## config.mk

```make
export PLATFORM = ihp-sg13g2
export DESIGN_NAME = serial_addsub
export DESIGN_NICKNAME = d
export VERILOG_FILES = /design/src/rtl/serial_addsub.sv
export SDC_FILE = /design/constraint.sdc
export NUM_CORES = 1
export LEC_CHECK = 0
export ABC_AREA = 1
export BUFFER_PORTS_ARGS = -buffer_cell sg13g2_buf_2
export CAP_MARGIN = 10
export CORE_MARGIN = 25
export CORE_UTILIZATION = 50
export DETAILED_ROUTE_END_ITERATION = 6
export PLACE_DENSITY = 0.74
export SLEW_MARGIN = 20
export SYNTH_ARGS = -nofsm -noshare
export SYNTH_HDL_FRONTEND = slang
export SYNTH_SLANG_ARGS = --single-unit
```

## constraint.sdc

```tcl
create_clock -name iClk -period 2 [get_ports iClk]
set_input_delay 0.4 -clock iClk [delete_from_list [all_inputs] [get_ports iClk]]
set_output_delay 0.4 -clock iClk [all_outputs]
set_load 0.1 [all_outputs]
```

## src/rtl/serial_addsub.sv

```systemverilog
// Serial add/subtract unit. Processes SLICE bits of the operands per clock,
// LSB slice first, with the inter-slice carry/borrow held in a register.
// Result and flags are published together on the final slice and held
// until the next operation finishes.
module serial_addsub #(
    parameter int DATASIZE = 8,
    parameter int SLICE    = 2
) (
    input  logic                iClk,
    input  logic                iRstN,
    input  logic                iStart,
    input  logic                iSub,
    input  logic [DATASIZE-1:0] iJ,
    input  logic [DATASIZE-1:0] iK,
    input  logic                iCB,
    output logic                oBusy,
    output logic                oDone,
    output logic [DATASIZE-1:0] oD,
    output logic                oCB,
    output logic                oZ,
    output logic                oS,
    output logic                oP,
    output logic                oAC,
    output logic                oV
);

    localparam int N        = DATASIZE / SLICE;
    localparam int CNT_W    = (N > 1) ? $clog2(N) : 1;
    localparam int IDX_W    = $clog2(DATASIZE);
    localparam int AC_BIT   = DATASIZE / 2 - 1;
    localparam int AC_SLICE = AC_BIT / SLICE;
    localparam int AC_POS   = AC_BIT % SLICE;

    localparam logic [CNT_W-1:0] LAST_CNT = CNT_W'(N - 1);
    localparam logic [CNT_W-1:0] AC_CNT   = CNT_W'(AC_SLICE);

    typedef enum logic {IDLE, RUN} state_t;

    state_t              state_q;
    logic [CNT_W-1:0]    cnt_q;
    logic                cb_q;
    logic                ac_q;

    // Operands and partial result: captured/updated only under control
    // qualification, so they carry no reset.
    logic [DATASIZE-1:0] j_q;
    logic [DATASIZE-1:0] k_q;
    logic                sub_q;
    logic [DATASIZE-1:0] res_q;

    logic [IDX_W-1:0]    base;
    logic [SLICE-1:0]    j_sl;
    logic [SLICE-1:0]    k_sl;
    logic [SLICE-1:0]    d_sl;
    logic [SLICE:0]      c_chain;
    logic [DATASIZE-1:0] final_d;
    logic                ac_now;
    logic                v_now;

    // Carry (add) or borrow (subtract) out of one bit position.
    function automatic logic f_carry(input logic sub, input logic j,
                                     input logic k, input logic c);
        if (sub)
            return (~j & k) | (~(j ^ k) & c);
        else
            return (j & k) | ((j ^ k) & c);
    endfunction

    // Signed overflow from the operand and result sign bits.
    function automatic logic f_overflow(input logic sub, input logic jm,
                                        input logic km, input logic dm);
        if (sub)
            return (jm != km) && (dm != jm);
        else
            return (jm == km) && (dm != jm);
    endfunction

    function automatic logic f_zero(input logic [DATASIZE-1:0] d);
        return (d == '0);
    endfunction

    function automatic logic f_parity_even(input logic [DATASIZE-1:0] d);
        return ~(^d);
    endfunction

    // Bit offset of the slice being processed this cycle.
    assign base = IDX_W'(cnt_q) * IDX_W'(SLICE);

    // Ripple through the current slice starting from the registered carry.
    always_comb begin
        j_sl       = j_q[base +: SLICE];
        k_sl       = k_q[base +: SLICE];
        d_sl       = '0;
        c_chain    = '0;
        c_chain[0] = cb_q;
        for (int i = 0; i < SLICE; i++) begin
            d_sl[i]      = j_sl[i] ^ k_sl[i] ^ c_chain[i];
            c_chain[i+1] = f_carry(sub_q, j_sl[i], k_sl[i], c_chain[i]);
        end
    end

    // Full result as it will look once the current slice is merged in;
    // the aux carry bypasses its register when it is produced this cycle.
    always_comb begin
        final_d              = res_q;
        final_d[base +: SLICE] = d_sl;
        ac_now               = (cnt_q == AC_CNT) ? c_chain[AC_POS+1] : ac_q;
        v_now                = f_overflow(sub_q, j_q[DATASIZE-1], k_q[DATASIZE-1],
                                          final_d[DATASIZE-1]);
    end

    assign oBusy = (state_q == RUN);

    // Sequencer: start acceptance, slice counting, and result publication.
    always_ff @(posedge iClk or negedge iRstN) begin
        if (!iRstN) begin
            state_q <= IDLE;
            cnt_q   <= '0;
            cb_q    <= 1'b0;
            ac_q    <= 1'b0;
            oDone   <= 1'b0;
            oD      <= '0;
            oCB     <= 1'b0;
            oZ      <= 1'b0;
            oS      <= 1'b0;
            oP      <= 1'b0;
            oAC     <= 1'b0;
            oV      <= 1'b0;
        end else begin
            oDone <= 1'b0;
            case (state_q)
                IDLE: begin
                    if (iStart) begin
                        state_q <= RUN;
                        cnt_q   <= '0;
                        cb_q    <= iCB;
                    end
                end
                RUN: begin
                    cb_q <= c_chain[SLICE];
                    if (cnt_q == AC_CNT)
                        ac_q <= c_chain[AC_POS+1];
                    if (cnt_q == LAST_CNT) begin
                        state_q <= IDLE;
                        cnt_q   <= '0;
                        oDone   <= 1'b1;
                        oD      <= final_d;
                        oCB     <= c_chain[SLICE];
                        oZ      <= f_zero(final_d);
                        oS      <= final_d[DATASIZE-1];
                        oP      <= f_parity_even(final_d);
                        oAC     <= ac_now;
                        oV      <= v_now;
                    end else begin
                        cnt_q <= cnt_q + 1'b1;
                    end
                end
                default: state_q <= IDLE;
            endcase
        end
    end

    // Operand capture on start and per-slice accumulation of the result.
    always_ff @(posedge iClk) begin
        if (state_q == IDLE && iStart) begin
            j_q   <= iJ;
            k_q   <= iK;
            sub_q <= iSub;
        end else if (state_q == RUN) begin
            res_q[base +: SLICE] <= d_sl;
        end
    end

endmodule

```

==> results of run 1 <==
-- worst reg2reg max path: stages (launching register included) --
cell,delay (ns)
sg13g2_dfrbpq_2,0.23
sg13g2_buf_1,0.12
sg13g2_nand2_2,0.11
sg13g2_nor2_1,0.09
sg13g2_a21oi_2,0.05
sg13g2_nand2_2,0.05
sg13g2_or2_2,0.10
sg13g2_nand2_1,0.06
sg13g2_xnor2_1,0.16
sg13g2_a21oi_1,0.14
sg13g2_inv_1,0.11
sg13g2_nand3_1,0.15
sg13g2_nor4_1,0.21
sg13g2_mux2_1,0.13
-- cell type report --
type	instances	area, um^2
clock inverter	4	21.8
timing repair buffer	52	457
clock buffer	9	131
sequential	44	2160
fill	439	3060
tie	25	181
inverter	25	143
multi-input combinational	188	1780
-- layer usage --
| metal | track usage | up-vias |
|---|---|---|
| Metal5 | 0 | - |
| Metal4 | 0 | 0 |
| Metal3 | 0.0888 | 17 |
| Metal2 | 0.132 | 807 |
| Metal1 | - | 1038 |
-- worst paths after layout --
check                                startpoint                 to  slack, ns  depth (start not counted)
max                        cnt_q[1]$_DFFE_PN0P_     oZ$_DFFE_PN0P_       0.18                         13
min                              oV$_DFFE_PN0P_     oV$_DFFE_PN0P_       0.29                          2
max reg2reg                cnt_q[1]$_DFFE_PN0P_     oZ$_DFFE_PN0P_       0.18                         13
min reg2reg                      oV$_DFFE_PN0P_     oV$_DFFE_PN0P_       0.29                          2
max in group asynchronous                 iRstN  oD[5]$_DFFE_PN0P_       1.31                          2
min in group asynchronous                 iRstN  oD[7]$_DFFE_PN0P_       0.37                          1
-- repair_timing --
action,in CTS,in global routing
setup endpoints to repair,0,2
resized for setup,0,2
setup buffers,0,2
-- metrics by stage --
step                      hold WS (ns)  setup WS (ns)
after floorplan                  0.267          0.456
after global placement           0.277          0.105
after detailed placement         0.281          0.105
after CTS                        0.295         0.0690
after global routing             0.314        -0.0193
final                            0.294          0.182
-- registers in the layout, summed over array words and instances (netlist names), 2 cells and up --
register / cells
j_q: 8
k_q: 8
oD: 8
res_q: 8
cnt_q: 2
-- logic make-up after synthesis --
group                     count (synthesis)  share of synthesized area
and+or+nand+nor                         129                      0.254
DFF                                      44                      0.512
AOI/OAI and AO/OA                        39                     0.0866
buffers and inverters                    34                     0.0642
muxes                                    14                     0.0603
xor gates and xnor gates                  6                     0.0207
other                                     1                    0.00172
-- cells in the final DEF (no fill, tap or decap) --
master	count
sg13g2_tiehi	25
sg13g2_nand2_2	14
sg13g2_xor2_1	1
sg13g2_inv_1	27
sg13g2_xnor2_1	5
sg13g2_a22oi_1	3
sg13g2_buf_1	14
sg13g2_inv_4	1
sg13g2_nor4_1	1
sg13g2_nor3_1	1
sg13g2_nand2_1	46
sg13g2_nor2_1	30
sg13g2_nor2b_1	4
sg13g2_nand3_1	26
sg13g2_or2_2	1
sg13g2_nor2_2	3
sg13g2_inv_2	1
sg13g2_buf_4	11
sg13g2_nand2b_1	2
sg13g2_a21oi_2	1
sg13g2_dfrbpq_2	2
sg13g2_a21oi_1	27
sg13g2_mux2_1	14
sg13g2_o21ai_1	8
sg13g2_buf_2	36
sg13g2_dfrbpq_1	42
sg13g2_and3_1	1
==> reports/results.ini, run 1 <==
[detailed_routing]
wl_per_cell_um=21.2
metal4RoutedLength_um=87
finalWirelength_um=7370
detailed_routing_wirelength_on_metal2_um=3920
routed-wl-metal3_um=3360
final_antenna_net_count=0
initialDrtViolationCount=113
first_pass_iters=4
uppermost_signal_routing_layer_after_detailed_routing=Metal4
drt-vias-per-instance=5.37
route.vias.total=1862
residual_drc=0

[cts]
insertion_delay_ns=0.23
cts.root.buffer_cell=sg13g2_buf_4
max-clock-path-buffers=2
cts.sinks=44
number_of_buffers_inserted_during_clock_tree_synthesis=9
cts_htree_levels=3
hold_buffers=0
clkSlewWorstSetupHoldPaths_ns=0.05
tritoncts=done

[worst_setup_path]
worst-path-max-fanout=6
criticalPathCategory=reg -> reg
timing.critical_path.mode_cell=sg13g2_nand2_2
critPathLaunchType=register
cp_slowest_cell=sg13g2_dfrbpq_2
cp.required_ns=2.11
timing.critical_path.slowest_cell_delay_ns=0.23
timing.critical_path.arrival_ns=1.93
critical_path_buf_inv_count=2
cp_cell_sequence=buf_1 > nand2_2 > nor2_1 > a21oi_2 > nand2_2 > or2_2 > nand2_1 > xnor2_1 > a21oi_1 > inv_1 > nand3_1 > nor4_1 > mux2_1
worstSetupEndpointType=register
crit_family=simple AND/OR/NAND/NOR gates

[run]
cap_viol_max_count=0

[placement]
routabilityCongestion=0.503
post_dp_cell_area_um2=4680
place.detailed.hpwl_um=5960
numPlacedInstances=332
buffer_ports.inserted=36

[sta]
finalWorstPathRequiredPeriod_ns=1.82
finalHoldViolCount=0
timing.setup.tns_ns=0
fin_crit_sh=0.909
fin_skew_ns=0.00498
final_max_slew_viol_count=0
drv_fanout=0
max-slew-margin-rel=0.868
max_freq_ghz=0.550
timing.final.setup_violations=0
worst-slew-pin-transition_ns=0.331

[floorplanning]
die_footprint_um2=20100
die_width_um=142
fp-row-count=23
initial_utilization=0.531
fp.dieH_um=142
number_of_ports_placed_on_the_die_boundary=37
floorplan.core_area_um2=7930
well_tap_count=0

[yosys]
netlist_area_um2=4210
synth_top_cell_by_area=sg13g2_dfrbpq_1
synth.yosys.warnings=1
dominant_synthesized_flop_cell=sg13g2_dfrbpq_1
syn-instance-count=267
yosys.cell_count.top_type=sg13g2_nand2_1
synth_seq_area_share=0.512
synth_area_per_cell_um2=15.8
synth_seq_cells=44
synth_common_cells=46 x sg13g2_nand2_1, 44 x sg13g2_dfrbpq_1, 30 x sg13g2_nor2_1, 27 x sg13g2_a21oi_1, 26 x sg13g2_nand3_1
number_of_distinct_library_cells_after_synthesis=27
post_synth_main_area_contributors=sg13g2_dfrbpq_1 51%, sg13g2_nand2_1 7.9%, sg13g2_mux2_1 6.0%, sg13g2_a21oi_1 5.8%, sg13g2_nand3_1 5.6%
synthDominantCellAreaShare=0.512

[finish]
num_antenna_cells=0
fin_cells=347
finalNetCount=366
layout-drive-gt1-share=0.202
finish.utilization=0.614
area_growth_syn_to_layout_pct=15.7
postLayoutCellArea_um2=4870

[grt]
grt_start_max_net_pins=9
grt_pass1_wl_um=11900
global_route.usage.total=0.0539
number_of_global_route_vias_before_repair=1969
number_of_antenna_violations_at_the_first_check_in_global_routing=0
grt_overflow_total=0

[outcome]
status=complete, no violations

[worst_hold_path]
min-delay-path-class=reg -> reg

Power of run 1 is left out: the tool's default activity adds up to more than one toggle a clock period on the data nets, which glitch-free logic cannot reach.
==> run 2, diff against run 1 <==
--- a/config.mk
+++ b/config.mk
@@ -6,7 +6,7 @@
 export NUM_CORES = 1
 export LEC_CHECK = 0
 export ABC_AREA = 1
-export BUFFER_PORTS_ARGS = -buffer_cell sg13g2_buf_2
+export BUFFER_PORTS_ARGS = -buffer_cell sg13g2_buf_4
 export CAP_MARGIN = 10
 export CORE_MARGIN = 25
 export CORE_UTILIZATION = 50
==> run 2 against run 1 <==
Worst setup slack better by 0.020 ns. First-iteration DRC count down 11%. Via count up 1.2%. Global-route usage about the same. Cell count up 0.86%. Design area up 4.4%. Hold slack better by 0.0078 ns. Critical path depth up 6. Clock skew up 0.0011 ns. Critical path type unchanged. Largest cell class unchanged.
==> reports/results.ini, run 2 (synthesis results as in run 1) <==
[outcome]
status=complete, no violations  ; unchanged

[detailed_routing]
finalWirelength_um=7380  ; was 7370 um
drt-vias-per-instance=5.39  ; was 5.37
initialDrtViolationCount=101  ; was 113
wl_per_cell_um=21.1  ; was 21.2 um
residual_drc=0  ; unchanged
route.vias.total=1885  ; was 1,862
first_pass_iters=4  ; unchanged
final_antenna_net_count=0  ; unchanged

[cts]
cts_htree_levels=3  ; unchanged
number_of_buffers_inserted_during_clock_tree_synthesis=9  ; unchanged
max-clock-path-buffers=2  ; unchanged
cts.sinks=44  ; unchanged
insertion_delay_ns=0.23  ; about the same
cts.root.buffer_cell=sg13g2_buf_4  ; unchanged
clkSlewWorstSetupHoldPaths_ns=0.05  ; about the same
tritoncts=done  ; unchanged

[sta]
timing.final.setup_violations=0  ; unchanged
finalHoldViolCount=0  ; unchanged
max_freq_ghz=0.556  ; was 0.550 GHz
final_max_slew_viol_count=0  ; unchanged
fin_skew_ns=0.00613  ; was 0.00498 ns
max-slew-margin-rel=0.896  ; was 0.868
worst-slew-pin-transition_ns=0.260  ; was 0.331 ns
fin_crit_sh=0.899  ; was 0.909
timing.setup.tns_ns=0  ; unchanged
finalWorstPathRequiredPeriod_ns=1.80  ; was 1.82 ns
drv_fanout=0  ; unchanged

[floorplanning]
die_width_um=142  ; unchanged
fp.dieH_um=142  ; unchanged
fp-row-count=23  ; unchanged
well_tap_count=0  ; unchanged
die_footprint_um2=20100  ; unchanged
number_of_ports_placed_on_the_die_boundary=37  ; unchanged
initial_utilization=0.531  ; unchanged
floorplan.core_area_um2=7930  ; unchanged

[worst_setup_path]
timing.critical_path.arrival_ns=1.91  ; was 1.93 ns
criticalPathCategory=reg -> reg  ; unchanged
cp.required_ns=2.11  ; about the same
worst-path-max-fanout=7  ; was 6
critPathLaunchType=register  ; unchanged
worstSetupEndpointType=register  ; unchanged
regToRegStartpoint=cnt_q[1]$_DFFE_PN0P_  ; unchanged
cp_cell_sequence=buf_1 > inv_1 > nand2_1 > nor2b_1 > nor2_1 > nand2_1 > nand2_1 > nand2_2 > nand2_2 > nand3_1 > nand3_1 > nand3_1 > nand3_1 > nand2_2 > nand2_1 > nand2_1 > nand2_1 > nand3_1 > nand2_1  ; was buf_1 > nand2_2 > nor2_1 > a21oi_2 > nand2_2 > or2_2 > nand2_1 > xnor2_1 > a21oi_1 > inv_1 > nand3_1 > nor4_1 > mux2_1
critical_path.startpoint=cnt_q[1]$_DFFE_PN0P_  ; unchanged
timing.critical_path.mode_cell=sg13g2_nand2_1  ; was sg13g2_nand2_2
cp_slowest_cell=sg13g2_dfrbpq_2  ; unchanged
timing.critical_path.slowest_cell_delay_ns=0.24  ; was 0.23 ns

[grt]
grt_start_max_net_pins=9  ; unchanged
global_route.usage.total=0.0535  ; was 0.0539
number_of_global_route_vias_before_repair=1964  ; was 1,969
grt_overflow_total=0  ; unchanged
number_of_antenna_violations_at_the_first_check_in_global_routing=0  ; unchanged
grt_pass1_wl_um=11800  ; was 11,900 um

[finish]
finalNetCount=369  ; was 366
num_antenna_cells=0  ; unchanged
layout-drive-gt1-share=0.200  ; was 0.202
fin_cells=350  ; was 347
most-common-layout-cells=46 x sg13g2_nand2_1, 46 x sg13g2_buf_4, 42 x sg13g2_dfrbpq_1, 30 x sg13g2_nor2_1  ; was 46 x sg13g2_nand2_1, 42 x sg13g2_dfrbpq_1, 36 x sg13g2_buf_2, 30 x sg13g2_nor2_1
area_growth_syn_to_layout_pct=20.7  ; was 15.7%
postLayoutCellArea_um2=5080  ; was 4870 um^2
final.fill_count=403  ; was 439

[worst_hold_path]
min-delay-path-class=reg -> reg  ; unchanged
min_from=res_q[4]$_DFFE_PP_  ; was oV$_DFFE_PN0P_

[placement]
buffer_ports.inserted=36  ; unchanged
place.detailed.hpwl_um=6050  ; was 5960 um
post_dp_cell_area_um2=4880  ; was 4680 um^2
routabilityCongestion=0.498  ; was 0.503
numPlacedInstances=332  ; unchanged

[run]
cap_viol_max_count=0  ; unchanged

-- run 2: cell types whose count changed in the layout (fill, tap and decap cells not counted) --
cell          before  now
sg13g2_buf_2      36    1
sg13g2_buf_4      11   46
sg13g2_buf_1      14   17
-- run 2: per-layer routing --
| metal | vias to the layer above | wire length, um | global-route usage |
|---|---|---|---|
| Metal5 | - | 0 | 0 |
| Metal4 | 0 | 79 | 0 |
| Metal3 | 20 | 3450 | 0.0880 |
| Metal2 | 820 | 3850 | 0.131 |
| Metal1 | 1045 | - | - |
-- run 2: area by class of cell --
type                       count  area, um^2  area share
clock inverter                 4        21.8     0.00428
clock buffer                   9         131      0.0257
tie                           25         181      0.0357
sequential                    44        2160       0.425
timing repair buffer          55         670       0.132
inverter                      25         143      0.0282
multi-input combinational    188        1780       0.350
-- run 2: path summary, 6_finish.rpt --
kind / slack, ns / depth (start not counted) / to
max: 0.20 / 19 / oP$_DFFE_PN0P_
min in group asynchronous: 0.36 / 1 / oD[7]$_DFFE_PN0P_
max in group asynchronous: 1.33 / 2 / oD[0]$_DFFE_PN0P_
max reg2reg: 0.20 / 19 / oP$_DFFE_PN0P_
min reg2reg: 0.30 / 2 / res_q[4]$_DFFE_PP_
min: 0.30 / 2 / res_q[4]$_DFFE_PP_
-- run 2: worst max-delay path, delay by kind of cell (launching register included) --
kind	cells	cell delay [ns]
buffers and inverters	2	0.17
DFF	1	0.24
and+or+nand+nor	17	1.29
-- run 2: metrics by stage --
stage	hold WS [ns]	util	setup slack [ns]
floorplan	0.267	-	0.456
global placement	0.279	0.616	0.0916
detailed placement	0.289	0.616	0.103
CTS	0.303	0.635	0.0838
global route	0.321	0.641	-0.0224
finish	0.302	0.641	0.202
-- run 2: timing repair --
action,CTS,global route
resized for setup,0,2
endpoints found under the setup margin,0,2
hold buffers,0,0
setup buffers,0,5
Power of run 2 is left out for the same reason.
==> run 3, diff against run 2 <==
--- a/config.mk
+++ b/config.mk
@@ -5,7 +5,6 @@
 export SDC_FILE = /design/constraint.sdc
 export NUM_CORES = 1
 export LEC_CHECK = 0
-export ABC_AREA = 1
 export BUFFER_PORTS_ARGS = -buffer_cell sg13g2_buf_4
 export CAP_MARGIN = 10
 export CORE_MARGIN = 25
==> run 3 against run 2 <==
Fmax grew 5.3%. Cell count decreased by 24%. Routed wire length down 13%. Critical endpoint unchanged. Flip-flop and latch count unchanged. Highest routed layer unchanged. Clock skew shrank 0.0039 ns. Die area decreased by 3.4%.
==> reports/results.ini, run 3 <==
[grt]
grt_pass1_wl_um=10400  ; was 11,800 um
number_of_global_route_vias_before_repair=1625  ; was 1,964
grt_start_max_net_pins=9  ; unchanged
grt_overflow_total=0  ; unchanged
global_route.usage.total=0.0480  ; was 0.0535
number_of_antenna_violations_at_the_first_check_in_global_routing=0  ; unchanged

[yosys]
synth_common_cells=44 x sg13g2_dfrbpq_1, 26 x sg13g2_mux2_1, 12 x sg13g2_nor2_1, 10 x sg13g2_xnor2_1  ; was 46 x sg13g2_nand2_1, 44 x sg13g2_dfrbpq_1, 30 x sg13g2_nor2_1, 27 x sg13g2_a21oi_1, 26 x sg13g2_nand3_1
synth_top_cell_by_area=sg13g2_dfrbpq_1  ; unchanged
synth_area_per_cell_um2=20.9  ; was 15.8 um^2
dominant_synthesized_flop_cell=sg13g2_dfrbpq_1  ; unchanged
synth_seq_area_share=0.540  ; was 0.512
syn-instance-count=191  ; was 267
netlist_area_um2=3990  ; was 4210 um^2
post_synth_main_area_contributors=sg13g2_dfrbpq_1 54%, sg13g2_mux2_1 12%, sg13g2_mux4_1 3.8%, sg13g2_xnor2_1 3.6%, sg13g2_a21o_1 2.5%  ; was sg13g2_dfrbpq_1 51%, sg13g2_nand2_1 7.9%, sg13g2_mux2_1 6.0%, sg13g2_a21oi_1 5.8%, sg13g2_nand3_1 5.6%
yosys.cell_count.top_type=sg13g2_dfrbpq_1  ; was sg13g2_nand2_1
synthDominantCellAreaShare=0.540  ; was 0.512
synth_seq_cells=44  ; unchanged
synth.yosys.warnings=1  ; unchanged
number_of_distinct_library_cells_after_synthesis=29  ; was 27

[cts]
insertion_delay_ns=0.23  ; about the same
max-clock-path-buffers=2  ; unchanged
number_of_buffers_inserted_during_clock_tree_synthesis=9  ; unchanged
tritoncts=done  ; unchanged
cts_resized=0  ; unchanged
cts_htree_levels=3  ; unchanged
postCtsSetupRepairBufs=0  ; unchanged
cts.sinks=44  ; unchanged
hold_buffers=0  ; unchanged
cts.root.buffer_cell=sg13g2_buf_4  ; unchanged
clkSlewWorstSetupHoldPaths_ns=0.04  ; was 0.05 ns

[worst_hold_path]
hold_crit_endpoint=oP$_DFFE_PN0P_  ; was res_q[4]$_DFFE_PP_
min_from=oP$_DFFE_PN0P_  ; was res_q[4]$_DFFE_PP_
min-delay-path-class=reg -> reg  ; unchanged
whs_path_depth=2  ; unchanged

[detailed_routing]
finalWirelength_um=6430  ; was 7380 um
wl_per_cell_um=24.3  ; was 21.1 um
initialDrtViolationCount=77  ; was 101
residual_drc=0  ; unchanged
drt-vias-per-instance=5.68  ; was 5.39
first_pass_iters=4  ; unchanged
final_antenna_net_count=0  ; unchanged
route.vias.total=1505  ; was 1,885

[sta]
drv_fanout=0  ; unchanged
setup_repair_after_global_routing_missed_its_margin=false
max_freq_ghz=0.585  ; was 0.556 GHz
timing.final.setup_violations=0  ; unchanged
fin_crit_sh=0.854  ; was 0.899
max-slew-margin-rel=0.860  ; was 0.896
fin_skew_ns=0.00223  ; was 0.00613 ns
finalHoldViolCount=0  ; unchanged
worst_slack_ns=0.292  ; was 0.202 ns
final_max_slew_viol_count=0  ; unchanged
finalWorstPathRequiredPeriod_ns=1.71  ; was 1.80 ns
worst-slew-pin-transition_ns=0.350  ; was 0.260 ns
timing.setup.tns_ns=0  ; unchanged

[worst_setup_path]
cp_cell_sequence=buf_1 > mux4_1 > xor2_1 > a21o_1 > a22oi_1 > xnor2_1 > xnor2_1 > o21ai_1  ; was buf_1 > inv_1 > nand2_1 > nor2b_1 > nor2_1 > nand2_1 > nand2_1 > nand2_2 > nand2_2 > nand3_1 > nand3_1 > nand3_1 > nand3_1 > nand2_2 > nand2_1 > nand2_1 > nand2_1 > nand3_1 > nand2_1
timing.critical_path.mode_cell=sg13g2_xnor2_1  ; was sg13g2_nand2_1
critPathLaunchType=register  ; unchanged
timing.critical_path.arrival_ns=1.81  ; was 1.91 ns
cp_slowest_cell=sg13g2_mux4_1  ; was sg13g2_dfrbpq_2
regToRegEndpoint=oP$_DFFE_PN0P_  ; unchanged
worst-path-max-fanout=8  ; was 7
worst-r2r-setup-slack_ns=0.29  ; was 0.20 ns
regToRegStartpoint=cnt_q[0]$_DFFE_PN0P_  ; was cnt_q[1]$_DFFE_PN0P_
cp.required_ns=2.10  ; was 2.11 ns
reg2reg_depth=8  ; was 19
criticalPathCategory=reg -> reg  ; unchanged
timing.critical_path.slowest_cell_delay_ns=0.29  ; was 0.24 ns
worstSetupEndpointType=register  ; unchanged

[placement]
numPlacedInstances=252  ; was 332
routabilityCongestion=0.487  ; was 0.498
pre_cts_slack_ns=0.334  ; was 0.103 ns
buffer_ports.inserted=36  ; unchanged
place.detailed.hpwl_um=5210  ; was 6050 um

[floorplanning]
die_width_um=139  ; was 142 um
well_tap_count=0  ; unchanged
fp-row-count=23  ; unchanged
floorplan.core_area_um2=7720  ; was 7930 um^2
initial_utilization=0.517  ; was 0.531
die_footprint_um2=19400  ; was 20,100 um^2
fp.dieH_um=139  ; was 142 um
number_of_ports_placed_on_the_die_boundary=37  ; unchanged

[finish]
layout.cells.most_common=sg13g2_buf_4
most-common-layout-cells=46 x sg13g2_buf_4, 44 x sg13g2_dfrbpq_1, 26 x sg13g2_mux2_1, 25 x sg13g2_tiehi, 12 x sg13g2_nor2_1  ; was 46 x sg13g2_nand2_1, 46 x sg13g2_buf_4, 42 x sg13g2_dfrbpq_1, 30 x sg13g2_nor2_1
num_antenna_cells=0  ; unchanged
finalNetCount=284  ; was 369
fin_cells=265  ; was 350
layout-drive-gt1-share=0.196  ; was 0.200
layout.area.seq_um2=2160  ; about the same
multi_input_comb_area_um2=1640  ; was 1780 um^2
area_growth_syn_to_layout_pct=19.9  ; was 20.7%
final.fill_count=412  ; was 403

[run]
cap_viol_max_count=0  ; unchanged

[outcome]
status=complete, no violations  ; unchanged

## run 3: cell count changes in the layout (fill, tap and decap cells not counted), moves of 8 or more
cell	before	now
sg13g2_nand2_1	46	9
sg13g2_nand3_1	26	4
sg13g2_a21oi_1	27	9
sg13g2_nor2_1	30	12
sg13g2_inv_1	27	11
sg13g2_nand2_2	14	0
sg13g2_mux2_1	14	26
sg13g2_a21o_1	0	8
## run 3: worst max path at each step
| stage | from | endpoint | slack [ns] |
|---|---|---|---|
| 2_1_floorplan | cnt_q[0]$_DFFE_PN0P_ | oP$_DFFE_PN0P_ | 0.54 |
| 3_3_place_gp | cnt_q[0]$_DFFE_PN0P_ | oP$_DFFE_PN0P_ | 0.40 |
| 3_5_place_dp | cnt_q[0]$_DFFE_PN0P_ | oP$_DFFE_PN0P_ | 0.33 |
| 4_1_cts | cnt_q[0]$_DFFE_PN0P_ | oP$_DFFE_PN0P_ | 0.32 |
| 5_1_grt | cnt_q[0]$_DFFE_PN0P_ | oP$_DFFE_PN0P_ | 0.18 |
| 6_report | cnt_q[0]$_DFFE_PN0P_ | oP$_DFFE_PN0P_ | 0.29 |
## run 3: area by class of cell
| type | count | share of cell area |
|---|---|---|
| multi-input cells | 128 | 0.343 |
| clock buffers | 9 | 0.0273 |
| flip-flops and latches | 44 | 0.451 |
| clock inverters | 4 | 0.00455 |
| tie cells | 25 | 0.0379 |
| repair buffers | 48 | 0.129 |
| inverters | 7 | 0.00796 |
## run 3: kinds of logic (layout without fill, tap and decap cells)
logic type,count (synthesis),after routing,synth area share
DFF,44,44,0.540
AOI/OAI and AO/OA,32,32,0.0845
and+or+nand+nor,50,50,0.108
other,1,25,0.00182
buffers and inverters,18,68,0.0473
xor gates and xnor gates,13,13,0.0473
muxes,33,33,0.171
## run 3: metal layers
layer	GRT usage	up-vias	routed length, um
Metal1	-	819	-
Metal4	0	0	48
Metal5	0	-	0
Metal3	0.0775	14	2920
Metal2	0.119	672	3470
## run 3: stage by stage
step,instance area [um^2],utilization,hold WS (ns)
after floorplan,4170,-,0.272
after global placement,4630,0.600,0.276
after detailed placement,4630,0.600,0.280
after CTS,4780,0.620,0.293
after global routing,4780,0.620,0.310
final,4780,0.620,0.289
## run 3: worst max-delay path: cells and delay by family (launching register included)
kind                      cells  cell delay (ns)
buffers and inverters         1             0.21
xor gates and xnor gates      3             0.41
DFF                           1             0.25
AOI/OAI and AO/OA             3             0.44
muxes                         1             0.29
Power of run 3 is left out for the same reason.
